`src/rtl/fifo_pkg.sv`:
```
`default_nettype none
// ============================================================================
// Module      : fifo_pkg
// Description : Shared types and helpers for the FIFO write-port arbiter.
// Revision    : 1.0 - initial release
// ============================================================================
package fifo_pkg;

    localparam int DATA_W_DEF = 8;

    typedef enum logic [0:0] {
        IDLE = 1'b0,
        LOCK = 1'b1
    } arb_state_t;

    // Index width for n requesters, never narrower than one bit.
    function automatic int ptr_w(input int n);
        return (n > 1) ? $clog2(n) : 1;
    endfunction

endpackage
`default_nettype wire

```
`src/rtl/rr_pick.sv`:
```
`default_nettype none
// ============================================================================
// Module      : rr_pick
// Description : Circular first-valid search starting at a given index.
// Revision    : 1.0 - initial release
// ============================================================================
module rr_pick
    import fifo_pkg::*;
#(
    parameter int N_REQ = 4,
    parameter int PTR_W = ptr_w(N_REQ)
) (
    input  logic [N_REQ-1:0] valid,
    input  logic [PTR_W-1:0] start,
    output logic [PTR_W-1:0] winner
);

    logic [PTR_W-1:0] w_idx;

    // Walk from the farthest offset back to the start so the nearest valid wins.
    always_comb begin
        winner = start;
        w_idx  = '0;
        for (int k = N_REQ - 1; k >= 0; k--) begin
            w_idx = PTR_W'((int'(start) + k) % N_REQ);
            if (valid[w_idx]) begin
                winner = w_idx;
            end
        end
    end

endmodule
`default_nettype wire

```
`src/rtl/fifo_wr_arb.sv`:
```
`default_nettype none
// ============================================================================
// Module      : fifo_wr_arb
// Description : Round-robin packet arbiter for a shared FIFO write port.
// Revision    : 1.0 - initial release
// ============================================================================
module fifo_wr_arb
    import fifo_pkg::*;
#(
    parameter int N_REQ  = 4,
    parameter int DATA_W = DATA_W_DEF,
    parameter int TMO    = 16
) (
    input  logic                     clk,
    input  logic                     rst_n,
    input  logic [N_REQ-1:0]         req_valid,
    input  logic [N_REQ*DATA_W-1:0]  req_data,
    input  logic [N_REQ-1:0]         req_last,
    output logic [N_REQ-1:0]         req_ready,
    input  logic                     fifo_full,
    output logic                     fifo_wr_en,
    output logic [DATA_W-1:0]        fifo_wr_data,
    output logic [$clog2(N_REQ)-1:0] grant_id,
    output logic                     busy,
    output logic                     tmo_err
);

    localparam int                 c_PTR_W    = ptr_w(N_REQ);
    localparam int                 c_CNT_W    = $clog2(TMO);
    localparam logic [c_CNT_W-1:0] c_CNT_MAX  = c_CNT_W'(TMO - 1);
    localparam logic [c_PTR_W-1:0] c_LAST_IDX = c_PTR_W'(N_REQ - 1);

    arb_state_t         r_state, w_state_nxt;
    logic [c_PTR_W-1:0] r_rr_ptr, w_rr_ptr_nxt;
    logic [c_PTR_W-1:0] r_owner, w_owner_nxt;
    logic [c_CNT_W-1:0] r_idle_cnt, w_idle_cnt_nxt;
    logic               r_tmo_err, w_tmo_nxt;
    logic [c_PTR_W-1:0] w_pick, w_sel;
    logic               w_xfer;

    function automatic logic [c_PTR_W-1:0] inc_wrap(input logic [c_PTR_W-1:0] p);
        return (p == c_LAST_IDX) ? '0 : p + c_PTR_W'(1);
    endfunction

    rr_pick #(
        .N_REQ (N_REQ),
        .PTR_W (c_PTR_W)
    ) u_rr_pick (
        .valid  (req_valid),
        .start  (r_rr_ptr),
        .winner (w_pick)
    );

    always_comb begin
        w_sel            = (r_state == LOCK) ? r_owner : w_pick;
        w_xfer           = req_valid[w_sel] & ~fifo_full;
        req_ready        = '0;
        req_ready[w_sel] = ~fifo_full;
        fifo_wr_en       = w_xfer;
        fifo_wr_data     = req_data[int'(w_sel)*DATA_W +: DATA_W];
        grant_id         = w_sel;
        busy             = (r_state == LOCK);

        w_state_nxt    = r_state;
        w_rr_ptr_nxt   = r_rr_ptr;
        w_owner_nxt    = r_owner;
        w_idle_cnt_nxt = r_idle_cnt;
        w_tmo_nxt      = 1'b0;

        if (w_xfer) begin
            if (req_last[w_sel]) begin
                w_state_nxt  = IDLE;
                w_rr_ptr_nxt = inc_wrap(w_sel);
            end else begin
                w_state_nxt    = LOCK;
                w_owner_nxt    = w_sel;
                w_idle_cnt_nxt = '0;
            end
        end else if ((r_state == LOCK) && !req_valid[r_owner]) begin
            // Count saturates while the FIFO is full; the timeout fires once it drains.
            if (r_idle_cnt != c_CNT_MAX) begin
                w_idle_cnt_nxt = r_idle_cnt + c_CNT_W'(1);
            end else if (!fifo_full) begin
                w_state_nxt  = IDLE;
                w_rr_ptr_nxt = inc_wrap(r_owner);
                w_tmo_nxt    = 1'b1;
            end
        end
    end

    always_ff @(posedge clk or negedge rst_n) begin
        if (!rst_n) begin
            r_state    <= IDLE;
            r_rr_ptr   <= '0;
            r_owner    <= '0;
            r_idle_cnt <= '0;
            r_tmo_err  <= 1'b0;
        end else begin
            r_state    <= w_state_nxt;
            r_rr_ptr   <= w_rr_ptr_nxt;
            r_owner    <= w_owner_nxt;
            r_idle_cnt <= w_idle_cnt_nxt;
            r_tmo_err  <= w_tmo_nxt;
        end
    end

    assign tmo_err = r_tmo_err;

endmodule
`default_nettype wire

```
`config.mk`:
```
export PLATFORM = ihp-sg13g2
export DESIGN_NAME = fifo_wr_arb
export DESIGN_NICKNAME = d
export VERILOG_FILES = /design/src/rtl/fifo_pkg.sv /design/src/rtl/rr_pick.sv /design/src/rtl/fifo_wr_arb.sv
export SDC_FILE = /design/constraint.sdc
export NUM_CORES = 1
export LEC_CHECK = 0
export BUFFER_PORTS_ARGS = -buffer_cell sg13g2_buf_2
export CAP_MARGIN = 20
export CORE_AREA = 20 20 83 86
export DETAILED_ROUTE_END_ITERATION = 10
export DIE_AREA = 0 0 103 106
export PLACE_DENSITY = 0.79
export RECOVER_POWER = 100
export SYNTH_ARGS = -nofsm -noshare
export SYNTH_HDL_FRONTEND = slang
export SYNTH_SLANG_ARGS = --single-unit
```
`constraint.sdc`:
```
create_clock -name clk -period 4.77 [get_ports clk]
set_input_delay 1.431 -clock clk [delete_from_list [all_inputs] [get_ports clk]]
set_output_delay 1.431 -clock clk [all_outputs]
set_load 0.03 [all_outputs]
```
* Yosys cells after proc, flatten, opt, wreduce, memory -nomap -nowiden
Cells that the tools add are included.
Storage, ports and cells: bits of input ports 43, output and inout port bits 17, bits in registers 10, logic and storage cells 80
Operators by class: add/subtract/negate cells 6, eq/ne operators 7, mux-type cells 41, reduce and logical (&&, ||, !) cells 9, shifts and indexed selects 1, bitwise operators 4, magnitude comparators 7
Operators by type and width (number):
- $shiftx A32 B6 Y8 | 1
- $mux W2 | 12
- $lt A2 B3 Y1 const B | 6
- $mux W1 | 17
- $mux W4 | 4
- $bmux W1 S2 | 7
- $add A2 B1 Y2 const B | 3
- $reduce_and A3 Y1 | 2
- $add A2 B2 Y2 const B | 2
- $add A4 B1 Y4 const B | 1
- $and A4 B4 Y4 | 1
- $eq A2 B2 Y1 const B | 2
- $ne A2 B1 Y1 const B | 2
- $ne A2 B2 Y1 const B | 2
- $ne A4 B4 Y1 const B | 1
- $reduce_and A4 Y1 | 1
- $reduce_bool A2 Y1 | 2
- $demux W1 S2 | 1
- $ge A2 B1 Y1 const B | 1
- $logic_and A1 B1 Y1 | 2
- $not A1 Y1 | 2
- $reduce_and A2 Y1 | 1
- $and A1 B1 Y1 | 1
- $logic_not A1 Y1 | 1

* Longest topological paths before layout
Gate-level depths: netlist of run 1.
word-level depth 13, mapped depth 9, depth with buffers taken out 8

* Modules after synthesis
A second synthesis of run 1 with hierarchy kept.
Second synthesis, totals: cells, all modules 108, area total of the unflattened synthesis 1754.4 µm²
By module, submodules not included:
- fifo_wr_arb | area an instance 1591.1 µm², times used 1, cells an instance 91, sequential area each 489.9 µm²
- rr_pick | area an instance 163.3 µm², times used 1, cells an instance 17, sequential area each 0.0 µm²

* Worst setup path after synthesis of run 1
No wires, ideal clock.
path kind input port to output port, from input port req_valid[1], to output port fifo_wr_data[0], buffers on the path 1, data arrival time 2604 ps, stages on the path 7, setup slack 735 ps, data required time 3339 ps, cell sequence o21ai_1 > a221oi_1 > or3_1 > and2_1 > inv_1 > buf_1 > mux4_1
Between the ends: longest elaborated chain between the ends 8, elaborated cells between the ends (all ways) 14, classes of those cells shift: 1; mux: 13
Ends and longest elaborated chain:
- start, declared | RTL line fifo_wr_arb.sv:16 | input logic [N_REQ-1:0] req_valid,
- $bmux W1 S2 | RTL line rr_pick.sv:26 | if (valid[w_idx]) begin
- $mux W1 (not written as such) | RTL line rr_pick.sv:26
- $mux W2 (3 in a row) | RTL line rr_pick.sv:26
- $mux W2 * | RTL line rr_pick.sv:26
- $mux W2 * | RTL line fifo_wr_arb.sv:55 | w_sel = (r_state == LOCK) ? r_owner : w_pick;
- named net grant_id[1] | RTL line fifo_wr_arb.sv:23 | output logic [$clog2(N_REQ)-1:0] grant_id,
- $shiftx A32 B6 Y8 * | RTL line fifo_wr_arb.sv:60 | fifo_wr_data = req_data[int'(w_sel)*DATA_W +: DATA_W];
- end, declared | RTL line fifo_wr_arb.sv:22 | output logic [DATA_W-1:0] fifo_wr_data,
Mark *: on every way through the listed nets, which the timed path passes. The rest lies on a longest branch. The select of a mux whose other input is x is not followed.

* Worst setup path after layout of run 1
from input port req_valid[3], to output port req_ready[1]
Between the ends: longest elaborated chain between the ends 12, elaborated cells between the ends (all ways) 19, classes of those cells order compare: 2; mux: 15; bitwise: 1; reduce/logical: 1
Ends and longest elaborated chain:
- $bmux W1 S2 | RTL line rr_pick.sv:26
- $mux W1 (not written as such) | RTL line rr_pick.sv:26
- $mux W2 (3 in a row) | RTL line rr_pick.sv:26
- $mux W2 * | RTL line rr_pick.sv:26
- $mux W2 * | RTL line fifo_wr_arb.sv:55
- $lt A2 B3 Y1 (not written as such) / $ge A2 B1 Y1 (equally long branches) | RTL line fifo_wr_arb.sv:58 | req_ready[w_sel] = ~fifo_full;
- $logic_and A1 B1 Y1 (not written as such) | RTL line fifo_wr_arb.sv:58
- $mux W1 (not written as such) | RTL line fifo_wr_arb.sv:58
- $demux W1 S2 * | RTL line fifo_wr_arb.sv:58
- $and A4 B4 Y4 (no line) *
- end, declared | RTL line fifo_wr_arb.sv:19 | output logic [N_REQ-1:0] req_ready,
Mark *: on every way between the ends. The rest lies on a longest branch, timed or not. The select of a mux whose other input is x is not followed.

==> results of run 1 <==
==> worst reg2reg max path, delay by kind of cell, from the launching register on <==
family,cells,stage delay [ns]
and+or+nand+nor,3,0.53
muxes,2,0.42
AOI/OAI and AO/OA,2,0.56
DFF,1,0.28
==> cells in the mapped netlist, drive strengths merged (2+ instances only) <==
master,n
nand3,4
a21o,3
xnor2,2
nand4,3
mux2,2
mux4,9
and2,7
and3,5
nand2b,7
nor3,9
inv,10
nand3b,2
or3,2
a21oi,8
nor2,6
a221oi,4
o21ai,9
a22oi,6
nor2b,2
nand2,11
dfrbpq,10
buf,6
==> cell type report <==
type	instances	area [sq um]	share of cell area (%)
timing repair buffer	67	558.8	23.02
inverter	10	54.43	2.242
clock buffer	3	27.22	1.121
multi-input combinational	104	1297	53.44
sequential	10	489.9	20.18
==> final timing paths <==
path	start	end	slack (ns)
worst min register to register	r_idle_cnt[0]	r_idle_cnt[0]	0.31
worst max register to register	r_rr_ptr[1]	r_owner[0]	2.88
min in group asynchronous	rst_n	tmo_err	1.50
worst min-delay path	r_idle_cnt[0]	r_idle_cnt[0]	0.31
worst max-delay path	req_valid[3]	req_ready[1]	0.32
max in group asynchronous	rst_n	r_idle_cnt[2]	3.00
==> metrics by stage <==
step | setup slack, ns | total power, uW | hold WS [ns]
global placement | 0.5409 | 633.1 | 0.2937
floorplan | 0.7350 | 523.3 | 0.2789
global route | 0.1377 | 690.4 | 0.3365
finish | 0.3167 | 652.5 | 0.3140
CTS | 0.4526 | 672.0 | 0.3169
detailed placement | 0.4576 | 642.7 | 0.2988
==> flip-flops by register name, indices dropped and copies added (netlist names) <==
| signal | count |
|---|---|
| r_idle_cnt | 4 |
| r_rr_ptr | 2 |
| busy | 1 |
| r_owner | 2 |
| tmo_err | 1 |
==> power by group through the flow <==
stage | clock [uW] | combinational, uW | sequential, uW
final | 28.4 | 434 | 190
after global routing | 32.2 | 464 | 195
after CTS | 29.2 | 452 | 191
after detailed placement | 0 | 451 | 192
after global placement | 0 | 442 | 191
after floorplan | 0 | 336 | 187
==> layer usage <==
layer / part of all wire (%) / up-vias / GRT usage [%]
Metal1: - / 628 / -
Metal2: 58 / 582 / 19.17
Metal3: 38 / 43 / 8.361
Metal4: 3.7 / 0 / 0.1839
Metal5: 0 / - / 0
==> logic make-up (layout without fill, tap and decap cells) <==
group | after synthesis | after routing | share of synthesized area, %
muxes | 11 | 11 | 19.98
AOI/OAI and AO/OA | 30 | 30 | 16.91
and+or+nand+nor | 61 | 61 | 30.41
xor gates and xnor gates | 2 | 2 | 1.530
DFF | 10 | 10 | 25.82
buffers and inverters | 16 | 80 | 5.354
==> impl_summary.md, run 1 <==
Yosys
The cell area after technology mapping is 1898 sq um. For this run, the leading register cell type out of synthesis is sg13g2_dfrbpq_1. Synthesis produced a netlist with a net count of approximately 170. The synthesized design contains 10 register bits.

Sequential elements use 25.82% of the synthesized area. The library cell with the largest summed area after synthesis is sg13g2_dfrbpq_1. In the post-synthesis netlist, the biggest area contributors are sg13g2_dfrbpq_1 26%, sg13g2_mux4_1 18%, sg13g2_nor3_1 4.3%. The number of synthesis warnings is 1.

The number of unique standard cell types used by synthesis is 28. The synthesized area per cell is 14.60 sq um. Summed over its instances, the top area cell type makes up 25.82% of the synthesized netlist area.

The synthesized netlist cell count is 130.

CTS
Once the clock tree was built, the setup fixing pass inserted 0 buffers. After clock tree synthesis, the clock-pin slew on the worst setup and hold paths is 0.05 ns. The clock latency on the worst-skew pair is 0.16 ns. The CTS buffer count is 3. The buffer type at the clock tree root is sg13g2_buf_2. The CTS tree is done. After clock tree synthesis, the flow added hold-fix buffers numbering 0.

The clock passes through at most 2 buffers. Counting every sink on the clock net gives 10. CTS built an H-tree with a depth of 1.

The number of cells upsized or downsized after cts is 0.

STA
The worst relative slew slack is 86.29%. The count of endpoints failing setup in the final report is 0. The final critical path time including I/O delays and setup is 4.453 ns.

The final critical-path share of the clock period is 93.36%. Across the routed clock network, the largest skew measured is 0.002909 ns. For the pin with the worst max-slew slack, the measured transition is 0.3437 ns. Setup repair after global routing left no endpoint under its margin. The max-fanout violation count is 0.

Summed over all failing endpoints, the final setup total negative slack is 0 ns. The achievable frequency is around 220 MHz. The max-slew violation total from the final report is 0. The hold violation total from the final report is 0.

Critical path
The cell type with the highest occurrence count on the critical path is sg13g2_buf_1. Counting buffers and inverters, the worst setup path is 10 cells deep. The number of buffers and inverters on the critical path is 6. Traced cell by cell, the critical path runs through buf_1, buf_1, inv_1, a221oi_1, nand2b_1, nand2_1, buf_1, inv_1, nor3_1, buf_1. The maximum fanout count along the critical path is 8. Grouping stages by cell kind, the critical path spends the most delay in buffers and inverters.

The critical-path cell with the highest stage delay is sg13g2_a221oi_1. The worst path required time is 3.34 ns. For the worst flop-to-flop path, the logic depth is 7. The type of the worst setup path is input pin to primary output. The type of element launching the critical path is an input pin. The largest stage delay on the critical path is 0.32 ns. The signal arrival time at the worst endpoint is 3.02 ns. The sort of element at the end of the critical path is a primary output.

Die
The top-level I/O count is 60. The initial utilization of the core area, before any placement, comes to 50.29%. The die is 103 microns wide. The floorplan step defined a die boundary enclosing 10920 sq um. The design received a total of 0 well taps at floorplan. The floorplan has 16 rows.

The core region is about 3800 sq um. The die is 106 microns tall.

Routing
After detailed routing, the average wire length per cell comes to 26.81 microns. Using the TritonRoute via totals, the vias-per-cell ratio works out to 6.459. The total via count in the routed design is 1253. The wire length the detailed router placed on Metal2 is just over 3 mm.

The total wirelength of the detailed-routed design is 5.201 mm. The remaining antenna violation count is 0. The first detailed-routing pass took 4 iterations. The routed wire length on Metal4 is 192 microns. The Metal3 wire length is 1.975 mm. For this block, the initial DRC count from the detailed router was 55. After detailed routing, the number of remaining DRC violations is 0.

Finish
After filler insertion, the fill cell instance count of the layout stands at 220. The count of cells in the finished layout, fillers not included, comes to 194. The area growth from synthesis to layout is 27.92%. The total inserted antenna cells is 0. Leaving out fill and tap cells, the most frequent cells in the layout are 43 x sg13g2_buf_2, 27 x sg13g2_buf_1, 10 x sg13g2_nand2_1, 10 x sg13g2_inv_1, 10 x sg13g2_dfrbpq_1. In the final design database the tool counted 239 nets. Cells with a size suffix above 1 make up 23.20% of the layout. The core occupancy in the finished layout is 64.33%.

The cell area after layout is 2428 sq um. The most common cell after layout, fill and taps aside is sg13g2_buf_2.

Power and ir drop
Of the total power, registers draw ~29%. The peak supply drop is 2482 uV. The power density of the placed cells is approximately 270 nW/um^2. The part of the total power dissipated in the clock network is 4.3%. For this design the total switching power over the nets is 281.0 uW. Cell internal power was estimated by the tool at 371.4 uW.

Summed over all cells, the static leakage comes to 0.09347 uW. The proportion of power drawn by combinational gates is approximately two thirds. In this run switching power makes up 43.07% of total power.

Global routing
Entering global routing, the biggest net connects 9 pins. The initial antenna violation count was 0. The number of global-route vias before repair is 1154.

The first global-routing pass estimated 7.812 mm of wire. The aggregate global routing overflow is 0. Global routing used 6.502% of the available tracks across all layers.

Worst hold path
The worst hold path class is register to register. The worst hold path was traced through 2 stages.

Placement
Input and output buffers added on the ports amount to 59. The congestion estimate from routability-driven global placement came to 0.5556. The number of placed instances, taps included, is 191. The post-place instance area is 2444 sq um. Once detailed placement completed, the half-perimeter wirelength came to 4.501 mm.

Outcome
The run finished with clean final reports.

Flow run
Max-cap violations in this run came to 0.
No activity file was read; power rests on OpenSTA's default activity.
==> inputs of run 2 (changes only) <==
--- a/config.mk
+++ b/config.mk
@@ -7,9 +7,9 @@
 export LEC_CHECK = 0
 export BUFFER_PORTS_ARGS = -buffer_cell sg13g2_buf_2
 export CAP_MARGIN = 20
-export CORE_AREA = 20 20 83 86
+export CORE_AREA = 18 18 81 84
 export DETAILED_ROUTE_END_ITERATION = 10
-export DIE_AREA = 0 0 103 106
+export DIE_AREA = 0 0 99 102
 export PLACE_DENSITY = 0.79
 export RECOVER_POWER = 100
 export SYNTH_ARGS = -nofsm -noshare
==> impl_summary.md, run 2 (same netlist as run 1, synthesis figures left out) <==
STA
The clock period could shrink to 4.502 ns. Setup repair after global routing left no endpoint under its margin. The max-slew violation total from the final report is 0. The transition time at the pin with the least slew margin is 0.3498 ns. The clock skew is 0.0002733 ns. Of the available clock period, the critical path in the final layout requires 94.38%.

The final worst slack is between 0.2 and 0.3 ns. The hold violation total from the final report is 0. Setup violations remaining at the end of the flow were counted as 0. The max-fanout violation count is 0.

The achievable frequency is 222.1 MHz. Measured against its own limit, the worst slew margin works out to 86.05%. For the final routed database, the setup TNS stands at 0 ns.

Flow run
Across the run, the number of max-cap violations was 0.

Global routing
For this run, the total global-route usage over all layers was measured as 7.186%. After global routing the overflow that remains totals 0. The number of global-route vias before repair is 1216.

The largest net degree at the start of global routing is 9. The global-route wire length before repair is 8.100 mm. The initial antenna violation count came to 0.

Die
The overall die height is 102 microns. The horizontal die dimension is between 90 and 100 microns. The floorplan core area is between 4000 and 5000 sq um. The area of the die is 10100 sq um. Tap insertion was completed with 0 tapcells. The starting density of the core is 47.33%. The floorplan has 17 rows. The top-level I/O count is 60.

Finish
For this run, the post-layout net count is approximately 240. The largest registers in the layout are r_idle_cnt (4), r_owner (2), r_rr_ptr (2). The top cell types in the final layout, fill and taps aside, are 43 x sg13g2_buf_2, 27 x sg13g2_buf_1, 10 x sg13g2_nand2_1, 10 x sg13g2_inv_1, 10 x sg13g2_dfrbpq_1. The register bank with the most flops is r_idle_cnt.

0 antenna diodes ended up in the layout. The flip-flop count of the largest register, all copies and words added is 4. The most common cell after layout, fill and taps aside is sg13g2_buf_2. Relative to the synthesized area, the layout overhead comes to 27.92%. The finished layout holds 194 standard cells, fillers aside. The fraction of layout cells with a size suffix above 1 is 23.20%.

CTS
Clock tree synthesis found a total of 10 sinks. The number of post-CTS setup repair buffers is 0. The number of gates resized after CTS was 0. No sink is reached through more buffers than the 2 on the longest clock path. Buffers inserted to repair hold after CTS numbered 0. The clock latency on the worst-skew pair is 0.15 ns. The buffer type at the clock tree root is sg13g2_buf_2. The CTS tree is done. The clock-pin slew on the worst setup and hold paths is 0.05 ns. The CTS buffer count is 3. CTS built an H-tree with a depth of 1.

Critical path
The type of element launching the critical path is an input pin. The largest single stage delay on the critical path is 0.33 ns. Traced cell by cell, the critical path runs through buf_2, mux2_1, a221oi_1, nand2b_1, nand2_1, buf_1, buf_1, mux4_1, buf_1. The maximum fanout count along the critical path is 8. Grouping stages by cell kind, the critical path spends the most delay in buffers and inverters. The largest individual stage delay along the critical path comes from the cell sg13g2_a221oi_1. The cell type with the highest occurrence count on the critical path is sg13g2_buf_1. By startpoint and endpoint, the worst setup path is classified as input pin to primary output. Data on the critical path arrives at its endpoint at approximately 3 ns.

The number of buffer and inverter stages on the critical path is 4. The worst path required time is 3.34 ns. The worst setup path is captured at a primary output.

Worst hold path
The path class of the tightest hold or removal check is register to register.

Placement
The placed instance count is 191. The quantity of I/O buffers inserted on ports is 59. The congestion estimate from routability-driven global placement came to 0.4739. The worst setup slack after placement is 0.3581 ns. Detailed placement finished with a half-perimeter wire length of 4.546 mm.

Power and ir drop
The power density of the placed cells is roughly 270 nW/um^2. The worst-case IR drop observed on VDD is 1444 uV. The static leakage is 0.1077 uW.

Routing
The detailed router placed around 1.3k vias in this run. In the detailed route, the total length drawn on Metal4 is 342 microns. The count of nets left with antenna violations once routing finished came out at 0. The total wirelength of the detailed-routed design is 5.209 mm. In the detailed route, the total length drawn on Metal3 is 1.806 mm. For this block, the initial DRC count from the detailed router was approximately 140. The pre-antenna-repair detailed-routing pass consisted of 4 iterations. The wire length per cell is about 27 microns.

The post-route DRC violation count is 0. The vias per cell is 6.454. The detailed router put a total of 3.060 mm of wire on Metal2.

Outcome
The run finished with clean final reports.
## run 2: cell counts in the layout (fill, tap and decap cells not counted)
Identical to the previous run, type by type.
## run 2: where the power goes
part	internal, uW	switching [uW]
clock network	12.5	15.5
logic	198	235
registers	161	30.6
## run 2: layer usage
| metal | GRT usage (%) | share of wire, % | up-vias |
|---|---|---|---|
| Metal5 | 0 | 0 | - |
| Metal4 | 0.2351 | 6.6 | 0 |
| Metal3 | 8.621 | 35 | 62 |
| Metal2 | 21.25 | 59 | 563 |
| Metal1 | - | - | 627 |
## run 2: area by class of cell
cell class	count	area (sq um)
Clock buffer	3	27.22
Timing Repair Buffer	67	558.8
Sequential cell	10	489.9
Fill cell	245	1582
Multi-Input combinational cell	104	1297
Inverter	10	54.43
## run 2: path summary, 6_finish.rpt
path / end / cells past startpoint / start / slack [ns]
max: fifo_wr_data[6] / 9 / req_valid[2] / 0.27
max reg2reg: r_owner[0] / 7 / r_rr_ptr[1] / 2.84
min in group asynchronous: tmo_err / 1 / rst_n / 1.56
min reg2reg: r_idle_cnt[0] / 2 / r_idle_cnt[0] / 0.33
min: r_idle_cnt[0] / 2 / r_idle_cnt[0] / 0.33
max in group asynchronous: r_owner[0] / 2 / rst_n / 3.00
## run 2: stage by stage
stage	cell area [sq um]	util (%)	total power (uW)	hold WS, ns
after floorplan	1898	-	523.3	0.2789
after global placement	2444	60.95	632.9	0.2907
after detailed placement	2444	60.95	646.4	0.3152
after CTS	2471	61.63	673.4	0.3310
after global routing	2428	60.54	695.7	0.3493
final	2428	60.54	652.2	0.3282
## run 2: tightest hold or removal path: stages (launching register included)
cell and delay [ns]:
sg13g2_dfrbpq_1 0.20, sg13g2_nand2_1 0.04, sg13g2_o21ai_1 0.06
==> inputs of run 3 (changes only) <==
--- a/config.mk
+++ b/config.mk
@@ -5,13 +5,15 @@
 export SDC_FILE = /design/constraint.sdc
 export NUM_CORES = 1
 export LEC_CHECK = 0
+export ABC_AREA = 1
 export BUFFER_PORTS_ARGS = -buffer_cell sg13g2_buf_2
 export CAP_MARGIN = 20
 export CORE_AREA = 18 18 81 84
 export DETAILED_ROUTE_END_ITERATION = 10
 export DIE_AREA = 0 0 99 102
-export PLACE_DENSITY = 0.79
+export PLACE_DENSITY = 0.81
 export RECOVER_POWER = 100
+export REMOVE_ABC_BUFFERS = 1
 export SYNTH_ARGS = -nofsm -noshare
 export SYNTH_HDL_FRONTEND = slang
 export SYNTH_SLANG_ARGS = --single-unit
==> impl_summary.md, run 3 <==
Outcome
The flow ran to the end, and the final reports show no timing, DRC or antenna violations.

Critical path
The worst path required time is 3.34 ns. The cell type with the highest occurrence count on the critical path is sg13g2_nand2_1. The type of the worst setup path is input pin to primary output.

The largest stage delay on the critical path is 0.20 ns. Along the worst path, the maximum fanout reaches 8. The sort of element at the end of the critical path is a primary output. The type of element launching the critical path is an input pin.

The signal arrival time at the worst endpoint is just under 3 ns. The critical path starts at req_valid[1]. The source of the worst register-to-register timing path is r_rr_ptr[0].

In this design, the largest share of critical-path delay is due to simple AND/OR/NAND/NOR gates. The number of buffers and inverters on the critical path is 4. The critical path goes through buf_1, nand2_1, nand2_1, and2_1, nor2_1, nand2_1, nand2_1, nand2_1, nand2_1, inv_2, nand3_1, inv_1, nand2_1, nand3_1, buf_1. The slowest stage of the critical path belongs to the cell sg13g2_inv_1.

Global routing
The global-route usage over all layers is 6.884%. The number of global-route vias before repair is 1349. The initial antenna violation count is 0. The largest net degree at the start of global routing is 9. The total overflow left after global routing is 0. The global-route wire length before repair is 7.884 mm.

Routing
The remaining antenna violation count is 0. In the final routing, the length of wire on Metal2 measures 2.534 mm. In the detailed route, the total length drawn on Metal3 is 2.345 mm. The total wirelength of the detailed-routed design is 4.950 mm. After detailed routing, the Metal4 layer carries 70 microns of wire.

The number of DRC markers in iteration 0 is 65. The post-route DRC violation count is 0. Detailed routing inserted a total of 1315 vias. After detailed routing, the number of vias per cell comes to 5.281. Before antenna repair, the detailed router went through 4 iterations.

After detailed routing, the average wire length per cell comes to 19.88 microns.

Die
The placement row count is 17. During tapcell insertion the tool placed 0 well taps. For this design the top-level I/O count stands at 60.

The horizontal die dimension is 99 microns. The floorplan core area is roughly 4000 sq um. The die covers between 10000 and 15000 sq um. The starting density of the core is 49.37%. From bottom edge to top edge, the die measures 102 microns.

Yosys
By instance count, the leading cell after synthesis is sg13g2_nand2_1. The number of different library cells used by synthesis comes to 23. The largest total area in the synthesized netlist belongs to sg13g2_dfrbpq_1.

By area the synthesized netlist is led by sg13g2_dfrbpq_1 25%, sg13g2_nand2_1 24%, sg13g2_nor2_1 7.7%. In this run the cell area of the synthesized design comes to 1980 sq um. The fraction of post-synthesis cell area in the top cell type by area is 24.75%. A synthesized cell averages 10.76 sq um.

The number of synthesis warnings is 1. The main flop type after synthesis is sg13g2_dfrbpq_1. Ranked by instance count, the synthesized netlist is headed by 65 x sg13g2_nand2_1, 21 x sg13g2_nor2_1, 15 x sg13g2_inv_1, 13 x sg13g2_nand3_1.

After synthesis, flip-flops and latches occupy between 20% and 30% of the total area. Synthesis handed over a netlist of 184 instances. The synthesized design contains 10 register bits.

CTS
In this run the number of H-tree levels came out at 1. The number of cells upsized or downsized after cts is 0. After clock tree synthesis, the setup repair step added 0 buffers.

The CTS tree is done. The post-cts hold buffer count is 0. The CTS buffer count is 3.

The cell sitting at the root of the clock tree is a sg13g2_buf_2. The clock sink count is 10. The clock latency on the worst-skew pair is 0.16 ns.

The number of buffers between clock root and the deepest sink is 2. After clock tree synthesis, the clock-pin slew on the worst setup and hold paths is 0.06 ns.

STA
The worst pin sits at a relative slew slack of 88.40%. On the final layout, the worst clock skew is 0.005498 ns. The hold violation total from the final report is 0.

Setup repair after global routing left no endpoint under its margin. The final critical-path share of the clock period is a little over 90%. The final critical path time including I/O delays and setup is 4.379 ns.

The count of endpoints failing setup in the final report is 0. The total negative slack is 0 ns. The max-slew violation total from the final report is 0.

The transition time at the pin with the least slew margin is 0.2910 ns. The max-fanout violation count is 0. The achievable frequency is 228.3 MHz.

Finish
The total inserted antenna cells is 0. Of the cells placed in the final design, the portion with a size suffix greater than 1 is 22.49%. Leaving out fill and tap cells, the most frequent cells in the layout are 72 x sg13g2_nand2_1, 48 x sg13g2_buf_2, 22 x sg13g2_nor2_1. In the final layout, the registers with the most flip-flops are r_idle_cnt (4), r_owner (2), r_rr_ptr (2).

Relative to the synthesized area, the layout overhead comes to 24.66%. The filler cell count in the final layout is 249. The layout net count is 294. r_idle_cnt holds more flip-flops than any other register. The register with the most flip-flops in the layout has 4 of them. The number of standard cells in the final layout excluding fillers is between 200 and 250. The most common cell after layout, fill and taps aside is sg13g2_nand2_1.

Placement
The placed instance count is around 250. Once detailed placement completed, the half-perimeter wirelength came to 4.211 mm. In this run the tool buffered the top-level ports with 59 buffer cells.

Routability-driven placement finished with a final weighted congestion of approximately 0.61.

Flow run
Across the run, the number of max-cap violations was 0.

Worst hold path
The launch point of the worst hold path is r_idle_cnt[2]. The worst hold path class is register to register.
[run 3: cell count changes after synthesis, moves of 5 or more]
cell	before	now
sg13g2_nor2_1	6	21
sg13g2_nand2_1	9	65
sg13g2_inv_1	10	15
sg13g2_and2_1	7	1
sg13g2_nand2_2	2	9
sg13g2_mux4_1	9	0
sg13g2_nand2b_1	7	1
sg13g2_nand3_1	4	13
[run 3: cell families after synthesis]
family | Yosys count | synth area share [%]
AOI/OAI and AO/OA | 23 | 11.44
xor gates and xnor gates | 5 | 3.667
buffers and inverters | 19 | 7.701
DFF | 10 | 24.75
and+or+nand+nor | 127 | 52.44
[run 3: worst paths after layout]
check / endpoint / cells past startpoint / slack (ns)
setup / recovery: fifo_wr_data[0] / 15 / 0.39
hold / removal: r_idle_cnt[2] / 2 / 0.32
setup reg to reg: r_idle_cnt[2] / 19 / 2.33
hold reg to reg: r_idle_cnt[2] / 2 / 0.32
max in group asynchronous: r_idle_cnt[2] / 2 / 3.02
min in group asynchronous: r_rr_ptr[1] / 1 / 1.55
[run 3: metrics by stage]
step                      instance area, sq um  hold WS (ns)  setup slack (ns)  utilization, %
after floorplan                           1934        0.2658            0.7957               -
after global placement                    2498        0.2795            0.5450           62.31
after detailed placement                  2498        0.2922            0.5398           62.31
after CTS                                 2526        0.3165            0.5355           62.99
after global routing                      2468        0.3383            0.1848           61.54
final                                     2468        0.3168            0.3907           61.54
[run 3: final cells by class]
cell class                      instances  area [sq um]  area share, %
Multi-Input combinational cell        155          1305          52.87
Clock buffer                            3         27.22          1.103
Timing Repair Buffer                   63         538.9          21.84
Inverter                               18         107.1          4.338
Sequential cell                        10         489.9          19.85
[run 3: per-layer routing]
| layer | GRT usage, % | up-vias | share of wire (%) |
|---|---|---|---|
| Metal1 | - | 737 | - |
| Metal2 | 16.17 | 560 | 51 |
| Metal3 | 11.74 | 18 | 47 |
| Metal4 | 0 | 0 | 1.4 |
| Metal5 | 0 | - | 0 |
[run 3: worst min-delay path, delay by kind of cell, from the launching register on]
kind / cells / cell delay (ns)
flops: 1 / 0.19
simple gates: 2 / 0.10
Power of run 3 is left out: the tool's default activity adds up to more than one toggle a clock period on the data nets, which glitch-free logic cannot reach.
